The PDK used here is IHP SG13G2 with a modified .lib file: the timing, capacitance and power values were changed, while the .lef, .gds and wire RC files are unchanged. All results below are for the modified .lib, and differ from what the original PDK gives.

**src/rtl/rv32i_wb_arbiter_pkg.sv**
```systemverilog
// Shared types for the register-file writeback arbiter: data widths and the
// queued long-latency writeback request.
package rv32i_wb_pkg;

  localparam int XLEN   = 32;
  localparam int NREGS  = 32;
  localparam int REG_AW = 5;

  typedef struct packed {
    logic [REG_AW-1:0] rd;
    logic [XLEN-1:0]   data;
  } wb_req_t;

  // A write to x0 is architecturally discarded.
  function automatic logic wr_visible(input logic [REG_AW-1:0] r);
    return r != '0;
  endfunction

endpackage

```
**src/rtl/rv32i_wb_arbiter_if.sv**
```systemverilog
// Bundle of writeback, long-latency result, hazard and register-port signals
// seen by the arbiter (slave) and by its surroundings (master).
interface rv32i_wb_arbiter_if;
  import rv32i_wb_pkg::*;

  logic              p_wb_en;
  logic [REG_AW-1:0] p_wb_reg;
  logic [XLEN-1:0]   p_wb_data;
  logic              p_stall;

  logic              s_valid;
  logic              s_ready;
  logic [REG_AW-1:0] s_reg;
  logic [XLEN-1:0]   s_data;
  logic              s_issue;
  logic [REG_AW-1:0] s_issue_reg;

  logic [REG_AW-1:0] rs1;
  logic [REG_AW-1:0] rs2;
  logic [REG_AW-1:0] rd;
  logic              raw_stall;

  logic              wb_en_out;
  logic [REG_AW-1:0] wb_reg_out;
  logic [XLEN-1:0]   wb_data;
  logic              df_wb_enable;
  logic [REG_AW-1:0] df_wb_reg;
  logic [XLEN-1:0]   df_wb_data;
  logic [NREGS-1:0]  busy_mask;

  modport slave (
    input  p_wb_en, p_wb_reg, p_wb_data,
    input  s_valid, s_reg, s_data, s_issue, s_issue_reg,
    input  rs1, rs2, rd,
    output p_stall, s_ready, raw_stall,
    output wb_en_out, wb_reg_out, wb_data,
    output df_wb_enable, df_wb_reg, df_wb_data, busy_mask
  );

  modport master (
    output p_wb_en, p_wb_reg, p_wb_data,
    output s_valid, s_reg, s_data, s_issue, s_issue_reg,
    output rs1, rs2, rd,
    input  p_stall, s_ready, raw_stall,
    input  wb_en_out, wb_reg_out, wb_data,
    input  df_wb_enable, df_wb_reg, df_wb_data, busy_mask
  );

endinterface

```
**src/rtl/rv32i_wb_arbiter_fifo.sv**
```systemverilog
// Show-ahead synchronous FIFO of long-latency writeback requests; the head is
// readable in the same cycle it becomes valid so the arbiter can grant it.
module rv32i_wb_fifo
  import rv32i_wb_pkg::*;
#(
  parameter int DEPTH = 2
) (
  input  logic    clk,
  input  logic    rst_n,
  input  logic    push,
  input  wb_req_t push_data,
  input  logic    pop,
  output wb_req_t head,
  output logic    full,
  output logic    empty
);

  localparam int AW = $clog2(DEPTH);

  logic [AW:0] wr_ptr_q, wr_ptr_d;
  logic [AW:0] rd_ptr_q, rd_ptr_d;
  wb_req_t     mem_q [DEPTH];
  logic        do_push;
  logic        do_pop;

  // Extra wrap bit distinguishes full from empty when the indices match.
  assign empty   = (wr_ptr_q == rd_ptr_q);
  assign full    = (wr_ptr_q[AW] != rd_ptr_q[AW]) &&
                   (wr_ptr_q[AW-1:0] == rd_ptr_q[AW-1:0]);
  assign do_push = push && !full;
  assign do_pop  = pop && !empty;
  assign head    = mem_q[rd_ptr_q[AW-1:0]];

  always_comb begin
    wr_ptr_d = wr_ptr_q;
    rd_ptr_d = rd_ptr_q;
    if (do_push) wr_ptr_d = wr_ptr_q + {{AW{1'b0}}, 1'b1};
    if (do_pop)  rd_ptr_d = rd_ptr_q + {{AW{1'b0}}, 1'b1};
  end

  always_ff @(posedge clk or negedge rst_n) begin
    if (!rst_n) begin
      wr_ptr_q <= '0;
      rd_ptr_q <= '0;
    end else begin
      wr_ptr_q <= wr_ptr_d;
      rd_ptr_q <= rd_ptr_d;
    end
  end

  always_ff @(posedge clk) begin
    if (do_push) mem_q[wr_ptr_q[AW-1:0]] <= push_data;
  end

endmodule

```
**src/rtl/rv32i_wb_arbiter.sv**
```systemverilog
// Single register-file write port shared between pipeline writeback and a
// queued long-latency unit, with anti-starvation, scoreboard and RAW stall.
module rv32i_wb_arbiter
  import rv32i_wb_pkg::*;
#(
  parameter int FIFO_DEPTH = 2,
  parameter int STARVE_MAX = 4
) (
  input  logic                clk,
  input  logic                reset,
  rv32i_wb_arbiter_if.slave   bus
);

  localparam int SW = $clog2(STARVE_MAX + 1);
  localparam logic [SW-1:0] STARVE_LIM = SW'(STARVE_MAX);

  localparam logic [1:0] GRANT_IDLE = 2'd0;
  localparam logic [1:0] GRANT_P    = 2'd1;
  localparam logic [1:0] GRANT_S    = 2'd2;

  logic [SW-1:0]     starve_q, starve_d;
  logic [NREGS-1:0]  busy_q, busy_d;
  logic              wb_en_q, wb_en_d;
  logic [REG_AW-1:0] wb_reg_q, wb_reg_d;
  logic [XLEN-1:0]   wb_data_q, wb_data_d;

  logic       fifo_full;
  logic       fifo_empty;
  logic       fifo_nonempty;
  wb_req_t    head;
  wb_req_t    s_req;
  logic       force_s;
  logic       grant_s;
  logic [1:0] grant_sel;

  assign s_req   = '{rd: bus.s_reg, data: bus.s_data};
  assign bus.s_ready = !fifo_full;

  rv32i_wb_fifo #(
    .DEPTH (FIFO_DEPTH)
  ) u_fifo (
    .clk       (clk),
    .rst_n     (reset),
    .push      (bus.s_valid && !fifo_full),
    .push_data (s_req),
    .pop       (grant_s),
    .head      (head),
    .full      (fifo_full),
    .empty     (fifo_empty)
  );

  assign fifo_nonempty = !fifo_empty;
  assign force_s       = fifo_nonempty && (starve_q == STARVE_LIM);
  assign grant_s       = (grant_sel == GRANT_S);
  assign bus.p_stall   = force_s;

  // Starve counter only accumulates while P keeps winning over a waiting S.
  always_comb begin
    grant_sel = GRANT_IDLE;
    starve_d  = '0;
    if (force_s) begin
      grant_sel = GRANT_S;
    end else if (bus.p_wb_en) begin
      grant_sel = GRANT_P;
      if (fifo_nonempty) starve_d = starve_q + SW'(1);
    end else if (fifo_nonempty) begin
      grant_sel = GRANT_S;
    end
  end

  always_comb begin
    wb_en_d   = 1'b0;
    wb_reg_d  = '0;
    wb_data_d = '0;
    case (grant_sel)
      GRANT_S: begin
        wb_en_d   = wr_visible(head.rd);
        wb_reg_d  = head.rd;
        wb_data_d = head.data;
      end
      GRANT_P: begin
        wb_en_d   = wr_visible(bus.p_wb_reg);
        wb_reg_d  = bus.p_wb_reg;
        wb_data_d = bus.p_wb_data;
      end
      default: ;
    endcase
  end

  // Issue takes priority over a same-cycle retire so a reissued register stays busy.
  assign busy_d[0] = 1'b0;
  for (genvar gi = 1; gi < NREGS; gi++) begin : g_busy
    always_comb begin
      busy_d[gi] = busy_q[gi];
      if (grant_s && head.rd == REG_AW'(gi)) busy_d[gi] = 1'b0;
      if (bus.s_issue && bus.s_issue_reg == REG_AW'(gi)) busy_d[gi] = 1'b1;
    end
  end

  always_ff @(posedge clk or negedge reset) begin
    if (!reset) begin
      starve_q  <= '0;
      busy_q    <= '0;
      wb_en_q   <= 1'b0;
      wb_reg_q  <= '0;
      wb_data_q <= '0;
    end else begin
      starve_q  <= starve_d;
      busy_q    <= busy_d;
      wb_en_q   <= wb_en_d;
      wb_reg_q  <= wb_reg_d;
      wb_data_q <= wb_data_d;
    end
  end

  assign bus.raw_stall    = busy_q[bus.rs1] | busy_q[bus.rs2] | busy_q[bus.rd];
  assign bus.busy_mask    = busy_q;
  assign bus.wb_en_out    = wb_en_q;
  assign bus.wb_reg_out   = wb_reg_q;
  assign bus.wb_data      = wb_data_q;
  assign bus.df_wb_enable = wb_en_q;
  assign bus.df_wb_reg    = wb_reg_q;
  assign bus.df_wb_data   = wb_data_q;

endmodule

```
**src/flat_wrapper.sv**
```systemverilog
// flat-port wrapper written by rule: the top's interface ports become plain ports
module rv32i_wb_arbiter_flat import rv32i_wb_pkg::*;
#(
  parameter int FIFO_DEPTH = 2,
  parameter int STARVE_MAX = 4
)
  (clk, reset, bus_p_wb_en, bus_p_wb_reg, bus_p_wb_data, bus_s_valid, bus_s_reg, bus_s_data, bus_s_issue, bus_s_issue_reg, bus_rs1, bus_rs2, bus_rd, bus_p_stall, bus_s_ready, bus_raw_stall, bus_wb_en_out, bus_wb_reg_out, bus_wb_data, bus_df_wb_enable, bus_df_wb_reg, bus_df_wb_data, bus_busy_mask);
  rv32i_wb_arbiter_if bus_i ();
  input  logic clk;
  input  logic reset;
  input wire logic [$bits(bus_i.p_wb_en)-1:0] bus_p_wb_en;
  input wire logic [$bits(bus_i.p_wb_reg)-1:0] bus_p_wb_reg;
  input wire logic [$bits(bus_i.p_wb_data)-1:0] bus_p_wb_data;
  input wire logic [$bits(bus_i.s_valid)-1:0] bus_s_valid;
  input wire logic [$bits(bus_i.s_reg)-1:0] bus_s_reg;
  input wire logic [$bits(bus_i.s_data)-1:0] bus_s_data;
  input wire logic [$bits(bus_i.s_issue)-1:0] bus_s_issue;
  input wire logic [$bits(bus_i.s_issue_reg)-1:0] bus_s_issue_reg;
  input wire logic [$bits(bus_i.rs1)-1:0] bus_rs1;
  input wire logic [$bits(bus_i.rs2)-1:0] bus_rs2;
  input wire logic [$bits(bus_i.rd)-1:0] bus_rd;
  output wire logic [$bits(bus_i.p_stall)-1:0] bus_p_stall;
  output wire logic [$bits(bus_i.s_ready)-1:0] bus_s_ready;
  output wire logic [$bits(bus_i.raw_stall)-1:0] bus_raw_stall;
  output wire logic [$bits(bus_i.wb_en_out)-1:0] bus_wb_en_out;
  output wire logic [$bits(bus_i.wb_reg_out)-1:0] bus_wb_reg_out;
  output wire logic [$bits(bus_i.wb_data)-1:0] bus_wb_data;
  output wire logic [$bits(bus_i.df_wb_enable)-1:0] bus_df_wb_enable;
  output wire logic [$bits(bus_i.df_wb_reg)-1:0] bus_df_wb_reg;
  output wire logic [$bits(bus_i.df_wb_data)-1:0] bus_df_wb_data;
  output wire logic [$bits(bus_i.busy_mask)-1:0] bus_busy_mask;
  assign bus_i.p_wb_en = bus_p_wb_en;
  assign bus_i.p_wb_reg = bus_p_wb_reg;
  assign bus_i.p_wb_data = bus_p_wb_data;
  assign bus_i.s_valid = bus_s_valid;
  assign bus_i.s_reg = bus_s_reg;
  assign bus_i.s_data = bus_s_data;
  assign bus_i.s_issue = bus_s_issue;
  assign bus_i.s_issue_reg = bus_s_issue_reg;
  assign bus_i.rs1 = bus_rs1;
  assign bus_i.rs2 = bus_rs2;
  assign bus_i.rd = bus_rd;
  assign bus_p_stall = bus_i.p_stall;
  assign bus_s_ready = bus_i.s_ready;
  assign bus_raw_stall = bus_i.raw_stall;
  assign bus_wb_en_out = bus_i.wb_en_out;
  assign bus_wb_reg_out = bus_i.wb_reg_out;
  assign bus_wb_data = bus_i.wb_data;
  assign bus_df_wb_enable = bus_i.df_wb_enable;
  assign bus_df_wb_reg = bus_i.df_wb_reg;
  assign bus_df_wb_data = bus_i.df_wb_data;
  assign bus_busy_mask = bus_i.busy_mask;
  rv32i_wb_arbiter #(.FIFO_DEPTH(FIFO_DEPTH), .STARVE_MAX(STARVE_MAX)) u_core (.clk(clk), .reset(reset), .bus(bus_i));
endmodule
```
**config.mk**
```make
export PLATFORM = ihp-sg13g2
export DESIGN_NAME = rv32i_wb_arbiter_flat
export DESIGN_NICKNAME = d
export VERILOG_FILES = /design/src/rtl/rv32i_wb_arbiter_pkg.sv /design/src/rtl/rv32i_wb_arbiter_if.sv /design/src/rtl/rv32i_wb_arbiter_fifo.sv /design/src/rtl/rv32i_wb_arbiter.sv /design/src/flat_wrapper.sv
export SDC_FILE = /design/constraint.sdc
export NUM_CORES = 1
export LEC_CHECK = 0
export ABC_AREA = 1
export BUFFER_PORTS_ARGS = -buffer_cell sg13g2_buf_2
export CORE_UTILIZATION = 55
export DETAILED_ROUTE_END_ITERATION = 8
export LIB_FILES = /design/modified/sg13g2_stdcell_typ_1p20V_25C.lib
export PLACE_DENSITY = 0.89
export REMOVE_ABC_BUFFERS = 1
export SLEW_MARGIN = 20
export SYNTH_ARGS = -nofsm -noshare
export SYNTH_HDL_FRONTEND = slang
export SYNTH_SLANG_ARGS = --single-unit
```
**constraint.sdc**
```tcl
create_clock -name clk -period 2.55 [get_ports clk]
set_input_delay 0.1275 -clock clk [delete_from_list [all_inputs] [get_ports clk]]
set_output_delay 0.1275 -clock clk [all_outputs]
set_load 0.05 [all_outputs]
```
**ihp-sg13g2_excerpts/config.mk**
```make
# Some lines of ihp-sg13g2/config.mk
# The design's config.mk overrides what is set with ?=.
export DONT_USE_CELLS += \
sg13g2_lgcp_1 \
sg13g2_sighold \
sg13g2_slgcp_1 \
sg13g2_dfrbp_2
export CORE_MARGIN ?= 17.5
export PLACE_DENSITY ?= 0.65
export MIN_ROUTING_LAYER    ?= Metal2
export MAX_ROUTING_LAYER    ?= Metal5
```
**ihp-sg13g2_excerpts/tech.lef**
```lef
# Some lines of ihp-sg13g2/lef/sg13g2_tech.lef
LAYER Metal2
  TYPE ROUTING ;
  DIRECTION VERTICAL ;
  PITCH 0.48 ;
  WIDTH 0.20 ;
END Metal2
LAYER Metal3
  TYPE ROUTING ;
  DIRECTION HORIZONTAL ;
  PITCH 0.42 ;
  WIDTH 0.20 ;
END Metal3
LAYER Metal4
  TYPE ROUTING ;
  DIRECTION VERTICAL ;
  PITCH 0.48 ;
  WIDTH 0.20 ;
END Metal4
LAYER Metal5
  TYPE ROUTING ;
  DIRECTION HORIZONTAL ;
  PITCH 0.42 ;
  WIDTH 0.20 ;
END Metal5
# Some lines of ihp-sg13g2/lef/sg13g2_stdcell.lef
SITE CoreSite
  CLASS CORE ;
  SIZE 0.48 BY 3.78 ;
END CoreSite
```
**ihp-sg13g2_excerpts/setRC.tcl**
```tcl
# Some lines of ihp-sg13g2/setRC.tcl
# kohm/um and pF/um, for estimates until the routed wires are extracted.
set_layer_rc -layer Metal2 -resistance 2.53519E-03 -capacitance 1.69121E-04
set_layer_rc -layer Metal3 -resistance 1.54329E-03 -capacitance 1.82832E-04
set_layer_rc -layer Metal4 -resistance 6.31424E-04 -capacitance 1.66454E-04
set_layer_rc -layer Metal5 -resistance 6.84051E-04 -capacitance 8.57431E-05
set_wire_rc -signal -resistance 2.07259E-03 -capacitance 1.73072E-04
set_wire_rc -clock -resistance 2.48603E-03 -capacitance 1.44812E-04
```
**ihp-sg13g2_excerpts/modified/cells.lib**
```liberty
/* modified .lib (not the original values) */
/* Excerpt of the modified library that the flow read. It holds, for a selection of cell families,
   the type with the most total area after synthesis of run 1. It also covers part of the worst
   setup path after synthesis of run 1. Delay tables are given for some arcs of that path, cut to
   the rows and columns near its slews and loads. Where several tables fit an arc's edges, the
   slowest sets its delay; tables that set no delay on this path are left out. Further tables are
   examples, with their first few index points only. Other cells, attributes and tables are omitted.
   */
/* /design/modified/sg13g2_stdcell_typ_1p20V_25C.lib (modified) */
library (sg13g2_stdcell_typ_1p20V_25C) {
  delay_model : table_lookup;
  capacitive_load_unit (1,pf);
  leakage_power_unit : "1pW";
  time_unit : "1ns";
  voltage_unit : "1V";
  input_threshold_pct_fall : 50;
  input_threshold_pct_rise : 50;
  nom_voltage : 1.2;
  output_threshold_pct_fall : 50;
  output_threshold_pct_rise : 50;
  slew_lower_threshold_pct_fall : 20;
  slew_lower_threshold_pct_rise : 20;
  slew_upper_threshold_pct_fall : 80;
  slew_upper_threshold_pct_rise : 80;
  power_lut_template (POWER_7x7ds1) {
    variable_1 : input_transition_time;
    variable_2 : total_output_net_capacitance;
  }
  lu_table_template (TIMING_DELAY_7x7ds1) {
    variable_1 : input_net_transition;
    variable_2 : total_output_net_capacitance;
  }
  power_lut_template (passive_POWER_7x1ds1) {
    variable_1 : input_transition_time;
  }
  cell (sg13g2_buf_1) {
    area : 7.2576;
    cell_leakage_power : 91.5631;
    pin (X) {
      direction : "output";
      function : "A";
    }
    pin (A) {
      direction : "input";
      capacitance : 0.00262553;
    }
  }
  cell (sg13g2_buf_4) {
    area : 14.5152;
    pin (X) {
      direction : "output";
      function : "A";
      timing () {
        related_pin : "A";
        timing_sense : positive_unate;
        timing_type : combinational;
        cell_rise (TIMING_DELAY_7x7ds1) {
          index_1 ("0.0186, 0.0966");
          index_2 ("0.001, 0.0936, 0.156");
          values ( \
            "0.0708627, 0.146472, 0.190494", \
            "0.112562, 0.189354, 0.233147" \
          );
        }
      }
    }
    pin (A) {
      direction : "input";
      capacitance : 0.00429449;
    }
  }
  cell (sg13g2_dfrbpq_1) {
    area : 48.9888;
    cell_leakage_power : 347.151;
    pin (Q) {
      direction : "output";
      function : "IQ";
      timing () {
        related_pin : "CLK";
        timing_sense : non_unate;
        timing_type : rising_edge;
        cell_rise (TIMING_DELAY_7x7ds1) {
          index_1 ("0.0186, 0.0966, 0.174");
          index_2 ("0.001, 0.0234, 0.039");
          values ( \
            "0.267294, 0.378861, 0.452931", \
            "0.33154, 0.44409, 0.518359", \
            "0.375434, 0.487777, 0.562027" \
          );
        }
      }
    }
    pin (CLK) {
      direction : "input";
      capacitance : 0.00227114;
      internal_power () {
        rise_power (passive_POWER_7x1ds1) {
          index_1 ("0.0186, 0.0966");
          values ( \
            "0.0132562, 0.0127926" \
          );
        }
      }
    }
    pin (D) {
      direction : "input";
      capacitance : 0.00116409;
    }
    pin (RESET_B) {
      direction : "input";
      capacitance : 0.00417106;
    }
    ff (IQ,IQN) {
      clear : "RESET_B'";
      clocked_on : "CLK";
      next_state : "D";
    }
  }
  cell (sg13g2_inv_1) {
    area : 5.4432;
    cell_leakage_power : 32.1316;
    pin (Y) {
      direction : "output";
      function : "!(A)";
      timing () {
        related_pin : "A";
        timing_sense : negative_unate;
        timing_type : combinational;
        cell_fall (TIMING_DELAY_7x7ds1) {
          index_1 ("0.0186, 0.0966");
          index_2 ("0.001, 0.0234");
          values ( \
            "0.0238606, 0.0865778", \
            "0.047621, 0.14142" \
          );
        }
      }
    }
    pin (A) {
      direction : "input";
      capacitance : 0.00240866;
    }
  }
  cell (sg13g2_mux2_1) {
    area : 18.144;
    cell_leakage_power : 133.023;
    pin (X) {
      direction : "output";
      function : "(!S*A0)+(S*A1)";
      timing () {
        related_pin : "A0";
        timing_sense : positive_unate;
        timing_type : combinational;
        cell_rise (TIMING_DELAY_7x7ds1) {
          index_1 ("0.0186, 0.0966");
          index_2 ("0.001, 0.0234");
          values ( \
            "0.123642, 0.234164", \
            "0.179222, 0.290264" \
          );
        }
      }
    }
    pin (A0) {
      direction : "input";
      capacitance : 0.00222444;
    }
    pin (A1) {
      direction : "input";
      capacitance : 0.00230769;
    }
    pin (S) {
      direction : "input";
      capacitance : 0.00404025;
    }
  }
  cell (sg13g2_nand2_1) {
    area : 7.2576;
    cell_leakage_power : 77.1833;
    pin (Y) {
      direction : "output";
      function : "!(A*B)";
      timing () {
        related_pin : "A";
        timing_sense : negative_unate;
        timing_type : combinational;
        cell_rise (TIMING_DELAY_7x7ds1) {
          index_1 ("0.174, 0.3294, 0.6408");
          index_2 ("0.001, 0.0234, 0.039");
          values ( \
            "0.0530957, 0.160042, 0.209165", \
            "0.0659882, 0.211371, 0.273045", \
            "0.0806255, 0.285895, 0.369107" \
          );
        }
      }
      internal_power () {
        related_pin : "B";
        rise_power (POWER_7x7ds1) {
          index_1 ("0.0186, 0.0966");
          index_2 ("0.001, 0.0234, 0.039");
          values ( \
            "0.00216751, 0.00233145, 0.00230402", \
            "0.001998, 0.00218019, 0.00218596" \
          );
        }
      }
    }
    pin (A) {
      direction : "input";
      capacitance : 0.00334768;
    }
    pin (B) {
      direction : "input";
      capacitance : 0.00345462;
    }
  }
  cell (sg13g2_nor2_1) {
    area : 7.2576;
    cell_leakage_power : 49.7541;
    pin (Y) {
      direction : "output";
      function : "!(A+B)";
      timing () {
        related_pin : "A";
        timing_sense : negative_unate;
        timing_type : combinational;
        cell_rise (TIMING_DELAY_7x7ds1) {
          index_1 ("0.0186, 0.0966, 0.174");
          index_2 ("0.001, 0.0234");
          values ( \
            "0.0658582, 0.27148", \
            "0.103009, 0.320343", \
            "0.123195, 0.362978" \
          );
        }
      }
    }
    pin (A) {
      direction : "input";
      capacitance : 0.0031319;
    }
    pin (B) {
      direction : "input";
      capacitance : 0.00300663;
    }
  }
  cell (sg13g2_o21ai_1) {
    area : 9.072;
    cell_leakage_power : 69.652;
    pin (Y) {
      direction : "output";
      function : "!((A1+A2)*B1)";
      timing () {
        related_pin : "B1";
        timing_sense : negative_unate;
        timing_type : combinational;
        when : "(!A1 * A2)";
        cell_rise (TIMING_DELAY_7x7ds1) {
          index_1 ("0.0186, 0.0966");
          index_2 ("0.001, 0.0234");
          values ( \
            "0.034861, 0.138138", \
            "0.0664894, 0.19585" \
          );
        }
      }
      internal_power () {
        related_pin : "B1";
        rise_power (POWER_7x7ds1) {
          index_1 ("0.0186, 0.0966");
          index_2 ("0.001, 0.0234");
          values ( \
            "0.00153626, 0.00200214", \
            "0.00139714, 0.00178803" \
          );
        }
      }
    }
    pin (A1) {
      direction : "input";
      capacitance : 0.00401214;
    }
    pin (A2) {
      direction : "input";
      capacitance : 0.00397531;
    }
    pin (B1) {
      direction : "input";
      capacitance : 0.00381946;
    }
  }
  cell (sg13g2_tiehi) {
    area : 7.2576;
    cell_leakage_power : 53.4208;
    pin (L_HI) {
      direction : "output";
      function : "1";
    }
  }
  cell (sg13g2_xnor2_1) {
    area : 14.5152;
    cell_leakage_power : 111.017;
    pin (Y) {
      direction : "output";
      function : "!(A^B)";
      timing () {
        related_pin : "A";
        timing_sense : non_unate;
        timing_type : combinational;
        cell_rise (TIMING_DELAY_7x7ds1) {
          index_1 ("0.0186, 0.0966");
          index_2 ("0.001, 0.0234, 0.039");
          values ( \
            "0.084314, 0.288943, 0.428338", \
            "0.127004, 0.338804, 0.478762" \
          );
        }
      }
    }
    pin (A) {
      direction : "input";
      capacitance : 0.00505961;
    }
    pin (B) {
      direction : "input";
      capacitance : 0.00457948;
    }
  }
}
```
Results with the modified .lib:
Cells and area after synthesis of run 1, for the excerpt's cell types
{"cell_type": "dfrbpq_1", "count": 150, "area_um2": 7348.3}
{"cell_type": "nand2_1", "count": 289, "area_um2": 2097.4}
{"cell_type": "o21ai_1", "count": 145, "area_um2": 1315.4}
{"cell_type": "inv_1", "count": 123, "area_um2": 669.5}
{"cell_type": "mux2_1", "count": 32, "area_um2": 580.6}
{"cell_type": "buf_1", "count": 58, "area_um2": 420.9}
{"cell_type": "buf_4", "count": 8, "area_um2": 116.1}
{"cell_type": "xnor2_1", "count": 6, "area_um2": 87.1}
{"cell_type": "nor2_1", "count": 7, "area_um2": 50.8}
{"cell_type": "tiehi", "count": 1, "area_um2": 7.3}
{"cell_type": "types not in the excerpt (9)", "count": 164, "area_um2": 1623.9}
{"cell_type": "all cells", "count": 983, "area_um2": 14317.4}

Worst setup path after synthesis of run 1, arc by arc
OpenSTA, ideal clock, no wires.
{"block": "synth_path_start", "kind": "reg2reg", "launch_clk_at_ns": 0.0000}
{"cell_type": "dfrbpq_1", "pins": "CLK->Q", "edges": "rise->rise", "input_transition_ns": 0.0000, "fanout": 1, "load_cap_pF": 0.0101, "arc_delay_ns": 0.2972}
{"cell_type": "buf_8", "pins": "A->X", "edges": "rise->rise", "input_transition_ns": 0.0891, "fanout": 9, "load_cap_pF": 0.0315, "arc_delay_ns": 0.1022}
{"cell_type": "xnor2_1", "pins": "A->Y", "edges": "rise->rise", "input_transition_ns": 0.0322, "fanout": 2, "load_cap_pF": 0.0102, "arc_delay_ns": 0.1767}
{"cell_type": "nand2b_1", "pins": "B->Y", "edges": "rise->fall", "input_transition_ns": 0.1946, "fanout": 2, "load_cap_pF": 0.0533, "arc_delay_ns": 0.3282}
{"cell_type": "nand2_1", "pins": "A->Y", "edges": "fall->rise", "input_transition_ns": 0.3097, "fanout": 2, "load_cap_pF": 0.0058, "arc_delay_ns": 0.0948}
{"cell_type": "inv_1", "pins": "A->Y", "edges": "rise->fall", "input_transition_ns": 0.0817, "fanout": 2, "load_cap_pF": 0.0067, "arc_delay_ns": 0.0653}
{"cell_type": "nand2b_1", "pins": "B->Y", "edges": "fall->rise", "input_transition_ns": 0.0462, "fanout": 3, "load_cap_pF": 0.0106, "arc_delay_ns": 0.0644}
{"cell_type": "buf_4", "pins": "A->X", "edges": "rise->rise", "input_transition_ns": 0.0605, "fanout": 10, "load_cap_pF": 0.0394, "arc_delay_ns": 0.1248}
{"cell_type": "buf_4", "pins": "A->X", "edges": "rise->rise", "input_transition_ns": 0.0568, "fanout": 10, "load_cap_pF": 0.0340, "arc_delay_ns": 0.1184}
{"cell_type": "nand2_1", "pins": "A->Y", "edges": "rise->fall", "input_transition_ns": 0.0516, "fanout": 1, "load_cap_pF": 0.0037, "arc_delay_ns": 0.0511}
{"cell_type": "o21ai_1", "pins": "B1->Y", "edges": "fall->rise", "input_transition_ns": 0.0389, "fanout": 1, "load_cap_pF": 0.0012, "arc_delay_ns": 0.0438}
{"block": "synth_path_end", "arrival_time_ns": 1.4670, "required_ns": 2.3243, "slack_ns": 0.8574}

Results with the modified .lib:
==> results.md, run 1 <==
- Max-fanout violation count: 1
- Std-Cell Core Area: around 26000 um2
- Number of violations of the max-capacitance limit: 0
- Leading cell types by total area after synthesis: dfrbpq_1 51%, nand2_1 15%, o21ai_1 9.2%, nand3_1 7.2%, inv_1 4.7%
- Routed Wire Length: 37.6 mm
- Synthesized instance count: between 900 and 1000
- Leakage: roughly 0.50 uW
- Series of cell instances along the critical path: xnor2_1 > nand2b_1 > nand2_1 > inv_1 > nand2b_1 > buf_1 > buf_1 > buf_1 > nand2_1 > o21ai_1
- Power per standard cell area: 696 nW/um2
- Number of search-and-repair iterations in the first detailed-routing pass: 5
- Worst R2R Path Depth: 10
- Hold Worst Slack: between 10 and 15 ps
- Per-cell via count in the routed design: between 6 and 7
- Number of I/O port buffers: approximately 210
- Synth unique cells: 19
- Detailed-placement wirelength estimate: around 25 mm
- Worst-case setup slack after placement: 551 ps
- Unrepaired setup endpoints after global routing: no
- Register area: approximately 7300 um2
- Number of warnings reported in the yosys synthesis log: 1
- RD Place Congestion: a little under 0.6
- Number of buffers on the longest clock path: 3
- Number of top-level pins: 210
- Largest vdd supply drop: around 16 mV
- Register bit count reported by yosys: 150
- Routed wire per std cell: 27.8 um
- Well Taps: 0
- Area of the multi-input gates: between 5000 and 6000 um2
- Worst-Margin Slew: approximately 530 ps
- Number of clock buffers inserted by TritonCTS: between 40 and 50
- Largest net degree at the start of global routing: 17
- Final setup margin: about 360 ps
- Row Count: 42
- Number of flip-flops under the largest register name: 74
- Total global routing overflow: 0
- Initial antenna violation count: 0
- Depth of the worst hold-timing path: 3
- Violations in the final reports: fanout limit
- Number of gates resized after cts: 0
- Layout fillers: ~1000
- CP delay by family, top: buffers and inverters
- Minimum clock period: 2190 ps
- Maximum achievable frequency: around 460 MHz
- Avg Inst Size Synth: roughly 15 um2
- Worst Path Arrival: 2310 ps
- Final Hold Vio Count: 0
- Fraction of layout instances using a drive strength above 1: 19.4%
- Cell type with the highest aggregate area in the netlist: dfrbpq_1
- Netlist Area Pre-Place: ~14000 um2
- Via total after detailed routing: about 8100
- Pins over their slew limit: 0
- Die span in y: between 150 and 200 um
- Max transition margin: roughly four fifths
- Metal2 global-route usage: about a third
- Reg clk slew, reported paths: roughly 30 ps
- Path category of the worst min-delay check: primary input to register
- Number of nets still failing antenna checks after routing: 0
- Most numerous cell on the critical path: buf_1
- Initial Utilization: approximately 56%
- Clock Sinks: 150
- Portion of the post-synthesis area used by sequential elements: slightly above 50%
- Commonest non-fill, non-tap cells in the layout: 289 x nand2_1, 209 x buf_2, 150 x dfrbpq_1, 145 x o21ai_1, 133 x inv_1
- Remaining routing DRC violations: 0
- Critical path peak fanout: 8
- Die Outline Area: ~39000 um2
- Buffer and inverter count on the worst path: 4
- CP Data Required Time: approximately 2700 ps
- Most utilized layer in the global route result: Metal2
- CTS tree: done
- Logic depth of the worst setup path including buffers: 10
- Crit path max-delay cell type: dfrbpq_1
- Number of H-tree levels: 5
- Fraction of synthesized cell area taken by the top area cell type: roughly half
- # nets final: between 1000 and 1500
- Setup Fix Bufs, Post-CTS: 0
- Metal4 layer usage reported by global route: 1.52%
- Number of diodes: 0
- Area growth from synthesis to final layout: 30.7%
- Global-route Metal3 utilization: between 10% and 20%
- All-Layer GR Usage: 12.9%
- Most frequent standard cell in the layout excluding fill and tap cells: nand2_1
- Horizontal die dimension: between 150 and 200 um
- Worst setup SP type: register
- Clock latency at the later pin of the worst-skew pair: approximately 390 ps
- CTS Root Buffer Type: buf_8
- Final setup violation count: 0
- Initial DRC Count: 771
- Result of the run: complete, but fails checks
- Via count of the first global-routing pass: 7750
- Post-route fraction of the period consumed by the critical path: around 86%
- Kind of capture point of the worst setup path: register
- Worst Skew: between 8 and 9 ps
- Delay of the slowest critical-path stage: approximately 450 ps
- Global-route wire length before repair: between 50 and 60 mm
- Category of the most critical setup path: register to register
==> tightest hold or removal path: stages <==
cell and delay, ps:
buf_2 60, inv_1 70, o21ai_1 90
==> power by group <==
part           switching (uW)  internal (uW)
sequential                588           5620
clock                     855           1720
combinational            2940           1310
==> cell families after synthesis <==
logic type,count (synthesis),share of synthesized area (%)
AO/OA/AOI/OAI,145,9.19
AND/OR/NAND/NOR,439,24.2
buffers and inverters,209,10.6
XOR/XNOR,6,0.608
flip-flops,150,51.3
multiplexers,32,4.06
other,2,0.101
==> final cells by class <==
| class | count | share of cell area [%] |
|---|---|---|
| Inverter | 124 | 3.67 |
| Tie cell | 75 | 2.91 |
| Timing Repair Buffer | 324 | 16.8 |
| Clock buffer | 49 | 8.04 |
| Sequential cell | 150 | 39.3 |
| Multi-Input combinational cell | 622 | 29.1 |
| Clock inverter | 10 | 0.291 |
==> Yosys cell counts <==
library cell	instances
nand3_1	114
nand2b_1	24
xnor2_1	6
nand2_1	289
buf_8	8
mux2_1	32
buf_2	11
tiehi	1
inv_8	1
dfrbpq_1	150
nand2_2	3
inv_1	123
tielo	1
nand2b_2	1
buf_1	58
o21ai_1	145
nand4_1	1
buf_4	8
nor2_1	7
==> metrics by stage <==
step	instances	setup TNS (ps)	util (%)	instance area, um2	total power, uW
after global placement	1250	0	64.3	16400	10100
after global routing	1354	0	73.3	18700	13500
after CTS	1352	0	73.2	18700	12900
after floorplan	971	-116460	-	14000	9000
after detailed placement	1250	0	64.3	16400	10200
final	1354	0	73.3	18700	13000
==> per-layer routing <==
layer / wire [um] / part of all wire, % / up-vias
Metal5: 25 / 0.067 / -
Metal4: 3660 / 9.7 / 4
Metal3: 14200 / 38 / 520
Metal2: 19700 / 52 / 3736
Metal1: - / - / 3878
==> what timing repair did <==
action / in CTS / in global routing
hold buffers: 43 / 2
endpoints found under the hold margin: 50 / 3
setup endpoints to repair: 0 / 0
==> path summary, 6_finish.rpt <==
kind	slack, ps	endpoint	startpoint
worst max-delay path	360	u_core.u_fifo.mem_q[0][3]	u_core.u_fifo.rd_ptr_q[0]
worst min-delay path	10	u_core.u_fifo.mem_q[0][27]	bus_s_data[27]
worst max register to register	360	u_core.u_fifo.mem_q[0][3]	u_core.u_fifo.rd_ptr_q[0]
worst min register to register	470	u_core.u_fifo.mem_q[1][5]	u_core.u_fifo.mem_q[1][5]
max in group asynchronous	1690	u_core.bus.df_wb_data[11]	reset
min in group asynchronous	270	u_core.bus.df_wb_reg[3]	reset
Note: power is estimated with default switching activity, not from simulation.
==> run 2, diff against run 1 <==
--- a/config.mk
+++ b/config.mk
@@ -11,6 +11,7 @@
 export DETAILED_ROUTE_END_ITERATION = 8
 export LIB_FILES = /design/modified/sg13g2_stdcell_typ_1p20V_25C.lib
 export PLACE_DENSITY = 0.89
+export RECOVER_POWER = 100
 export REMOVE_ABC_BUFFERS = 1
 export SLEW_MARGIN = 20
 export SYNTH_ARGS = -nofsm -noshare
Results with the modified .lib:
==> run 2 against run 1 <==
Against the previous run: the flow still finishes with violations (fanout limit); sequential share of layout area rose by 0.46 points; clock-buffer cell count stayed put; critical path type unchanged; die area unchanged; highest routed layer unchanged; clock skew hardly changed.
==> results.md, run 2 (synthesis results as in run 1) <==
- CP delay by family, top: simple AND/OR/NAND/NOR gates
- Std-Cell Core Area: 25500 um2 (unchanged)
- Reg clk slew, reported paths: 30 ps (about the same)
- Commonest non-fill, non-tap cells in the layout: 291 x nand2_1, 182 x buf_1, 150 x dfrbpq_1, 145 x o21ai_1, 133 x inv_1
- Final setup violation count: 0 (unchanged)
- Routed Wire Length: 37.6 mm (about the same)
- Number of clock buffers inserted by TritonCTS: 49 (unchanged)
- Result of the run: complete, but fails checks
- Series of cell instances along the critical path: xnor2_1 > nand2_1 > nand2_1 > inv_8 > buf_1 > nand2_2 > buf_1 > o21ai_1 > nand2_1
- Unrepaired setup endpoints after global routing: no
- Worst Path Arrival: 2400 ps (+90 ps)
- Crit path max-delay cell type: dfrbpq_1
- Number of buffers on the longest clock path: 3 (unchanged)
- DP Cell Count: 1250 (unchanged)
- Metal2 global-route usage: 35.2% (unchanged)
- Initial DRC Count: 774 (+0.39%)
- Most frequent standard cell in the layout excluding fill and tap cells: nand2_1
- Number of flip-flops under the largest register name: 74 (unchanged)
- Row Count: 42 (unchanged)
- Largest vdd supply drop: 15.9 mV (-0.23%)
- Per-cell via count in the routed design: 6.03 (+0.38%)
- Number of diodes: 0 (unchanged)
- Launch point of the worst hold path: bus_s_data[27]
- Well Taps: 0 (unchanged)
- Detailed-placement wirelength estimate: 25.0 mm (unchanged)
- Via total after detailed routing: 8169 (+0.38%)
- Kind of capture point of the worst setup path: register
- Number of I/O port buffers: 208 (unchanged)
- Power per standard cell area: 695 nW/um2 (-0.12%)
- Violations in the final reports: fanout limit
- Global-route wire length before repair: 57.3 mm (unchanged)
- Worst-Margin Slew: 549 ps (+16.6 ps)
- Post-route fraction of the period consumed by the critical path: 87.1% (+1.4 points)
- All-Layer GR Usage: 12.9% (unchanged)
- Category of the most critical setup path: register to register
- Clock Sinks: 150 (unchanged)
- CP Data Required Time: 2730 ps (+60 ps)
- RD Place Congestion: 0.581 (unchanged)
- Setup Fix Bufs, Post-CTS: 0 (unchanged)
- Final Hold Vio Count: 0 (unchanged)
- Initial Utilization: 56.1% (unchanged)
- Area growth from synthesis to final layout: 29.2%
- Max transition margin: 78.1% (-0.66 points)
- Worst setup SP type: register
- Buffer and inverter count on the worst path: 3 (-1)
- CTS Root Buffer Type: buf_8
- Total power consumption of the routed design: 12900 uW (-1.3%)
- Worst R2R Setup Slack: 330 ps (-40 ps)
- Number of violations of the max-capacitance limit: 0 (unchanged)
- Leakage: 0.496 uW (-0.80%)
- Most utilized layer in the global route result: Metal2
- Most numerous cell on the critical path: nand2_1
- Endpoint of the most critical setup path: u_core.bus.busy_mask[4]
- Number of top-level pins: 210 (unchanged)
- Critical path peak fanout: 8 (unchanged)
- Initial antenna violation count: 0 (unchanged)
- Non-filler instance count after layout: 1354 (unchanged)
- End of the worst register-to-register path: u_core.bus.busy_mask[4]
- Horizontal die dimension: 196 um (unchanged)
- Logic depth of the worst setup path including buffers: 9 (-1)
- Remaining routing DRC violations: 0 (unchanged)
- Die Outline Area: 38600 um2 (unchanged)
- Source of the critical timing path: u_core.u_fifo.rd_ptr_q[0]
- Largest net degree at the start of global routing: 17 (unchanged)
- Minimum clock period: 2220 ps (+36.8 ps)
- Delay of the slowest critical-path stage: 460 ps (about the same)
- Fraction of layout instances using a drive strength above 1: 10.9% (-8.5 points)
- Metal4 layer usage reported by global route: 1.52% (unchanged)
- Global-route Metal3 utilization: 17.1% (unchanged)
- Worst R2R Path Depth: 9 (-1)
- Maximum achievable frequency: 450 MHz (-1.7%)
- # nets final: 1445 (unchanged)
- Total global routing overflow: 0 (unchanged)
- Path category of the worst min-delay check: primary input to register
- Routed wire per std cell: 27.8 um (about the same)
- Number of nets still failing antenna checks after routing: 0 (unchanged)
- Via count of the first global-routing pass: 7750 (unchanged)
- Pins over their slew limit: 0 (unchanged)
- Reg-to-reg critical path startpoint: u_core.u_fifo.rd_ptr_q[0]
- Worst Skew: 8.75 ps (+0.00663 ps)
- Die span in y: 196 um (unchanged)
- Clock latency at the later pin of the worst-skew pair: 390 ps (about the same)
- Number of search-and-repair iterations in the first detailed-routing pass: 5 (unchanged)
- Layout fillers: 1124 (+7.5%)
- Max-fanout violation count: 1 (unchanged)
- CTS tree: done
- Number of H-tree levels: 5 (unchanged)
-- run 2: how the worst min path moves through the flow --
| stage | endpoint | slack, ps | cells after the start |
|---|---|---|---|
| global route | u_core.u_fifo.mem_q[0][17] | 6 | 3 |
| detailed placement | u_core.starve_q[1] | 350 | 3 |
| global placement | u_core.starve_q[1] | 330 | 3 |
| floorplan | u_core.starve_q[1] | 240 | 2 |
| finish | u_core.u_fifo.mem_q[0][27] | 20 | 3 |
| CTS | u_core.u_fifo.mem_q[1][25] | 0.7 | 3 |
-- run 2: where the power goes --
group / total [uW] / switching [uW] / internal (uW)
logic: 4090 / 2940 / 1150
registers: 6200 / 584 / 5620
clock network: 2570 / 851 / 1720
-- run 2: area by class of cell --
class | count | area, um2 | share of cell area [%]
flip-flops and latches | 150 | 7350 | 39.7
clock buffers | 49 | 1500 | 8.13
inverters | 124 | 688 | 3.72
repair buffers | 324 | 2940 | 15.9
multi-input cells | 622 | 5430 | 29.3
clock inverters | 10 | 54.4 | 0.294
tie cells | 75 | 544 | 2.94
-- run 2: metal layers --
metal | vias to the layer above | routed length [um]
Metal1 | 3871 | -
Metal2 | 3810 | 19900
Metal3 | 484 | 14400
Metal4 | 4 | 3220
Metal5 | - | 34
-- run 2: what timing repair did --
action                                 4_1_cts  5_1_grt
gates resized for setup                      0        0
endpoints found under the hold margin       50        3
hold buffers                                43        2
-- run 2: worst reg2reg max path, stage delays in order, from the launching register on --
cell and delay [ps]:
dfrbpq_1 460, xnor2_1 260, nand2_1 140, nand2_1 270
inv_8 70, buf_1 180, nand2_2 180, buf_1 200
o21ai_1 180, nand2_1 70
-- run 2: metrics by stage --
| stage | hold slack (ps) | TNS [ps] | utilization (%) | worst slack (ps) | cell area (um2) |
|---|---|---|---|---|---|
| 2_1_floorplan | 244 | -116460 | - | -1360 | 14000 |
| 3_3_place_gp | 333 | 0 | 64.3 | 645 | 16400 |
| 3_5_place_dp | 349 | 0 | 64.3 | 551 | 16400 |
| 4_1_cts | 0.662 | 0 | 73.2 | 463 | 18700 |
| 5_1_grt | 5.72 | 0 | 72.5 | 124 | 18500 |
| 6_report | 15.8 | 0 | 72.5 | 328 | 18500 |
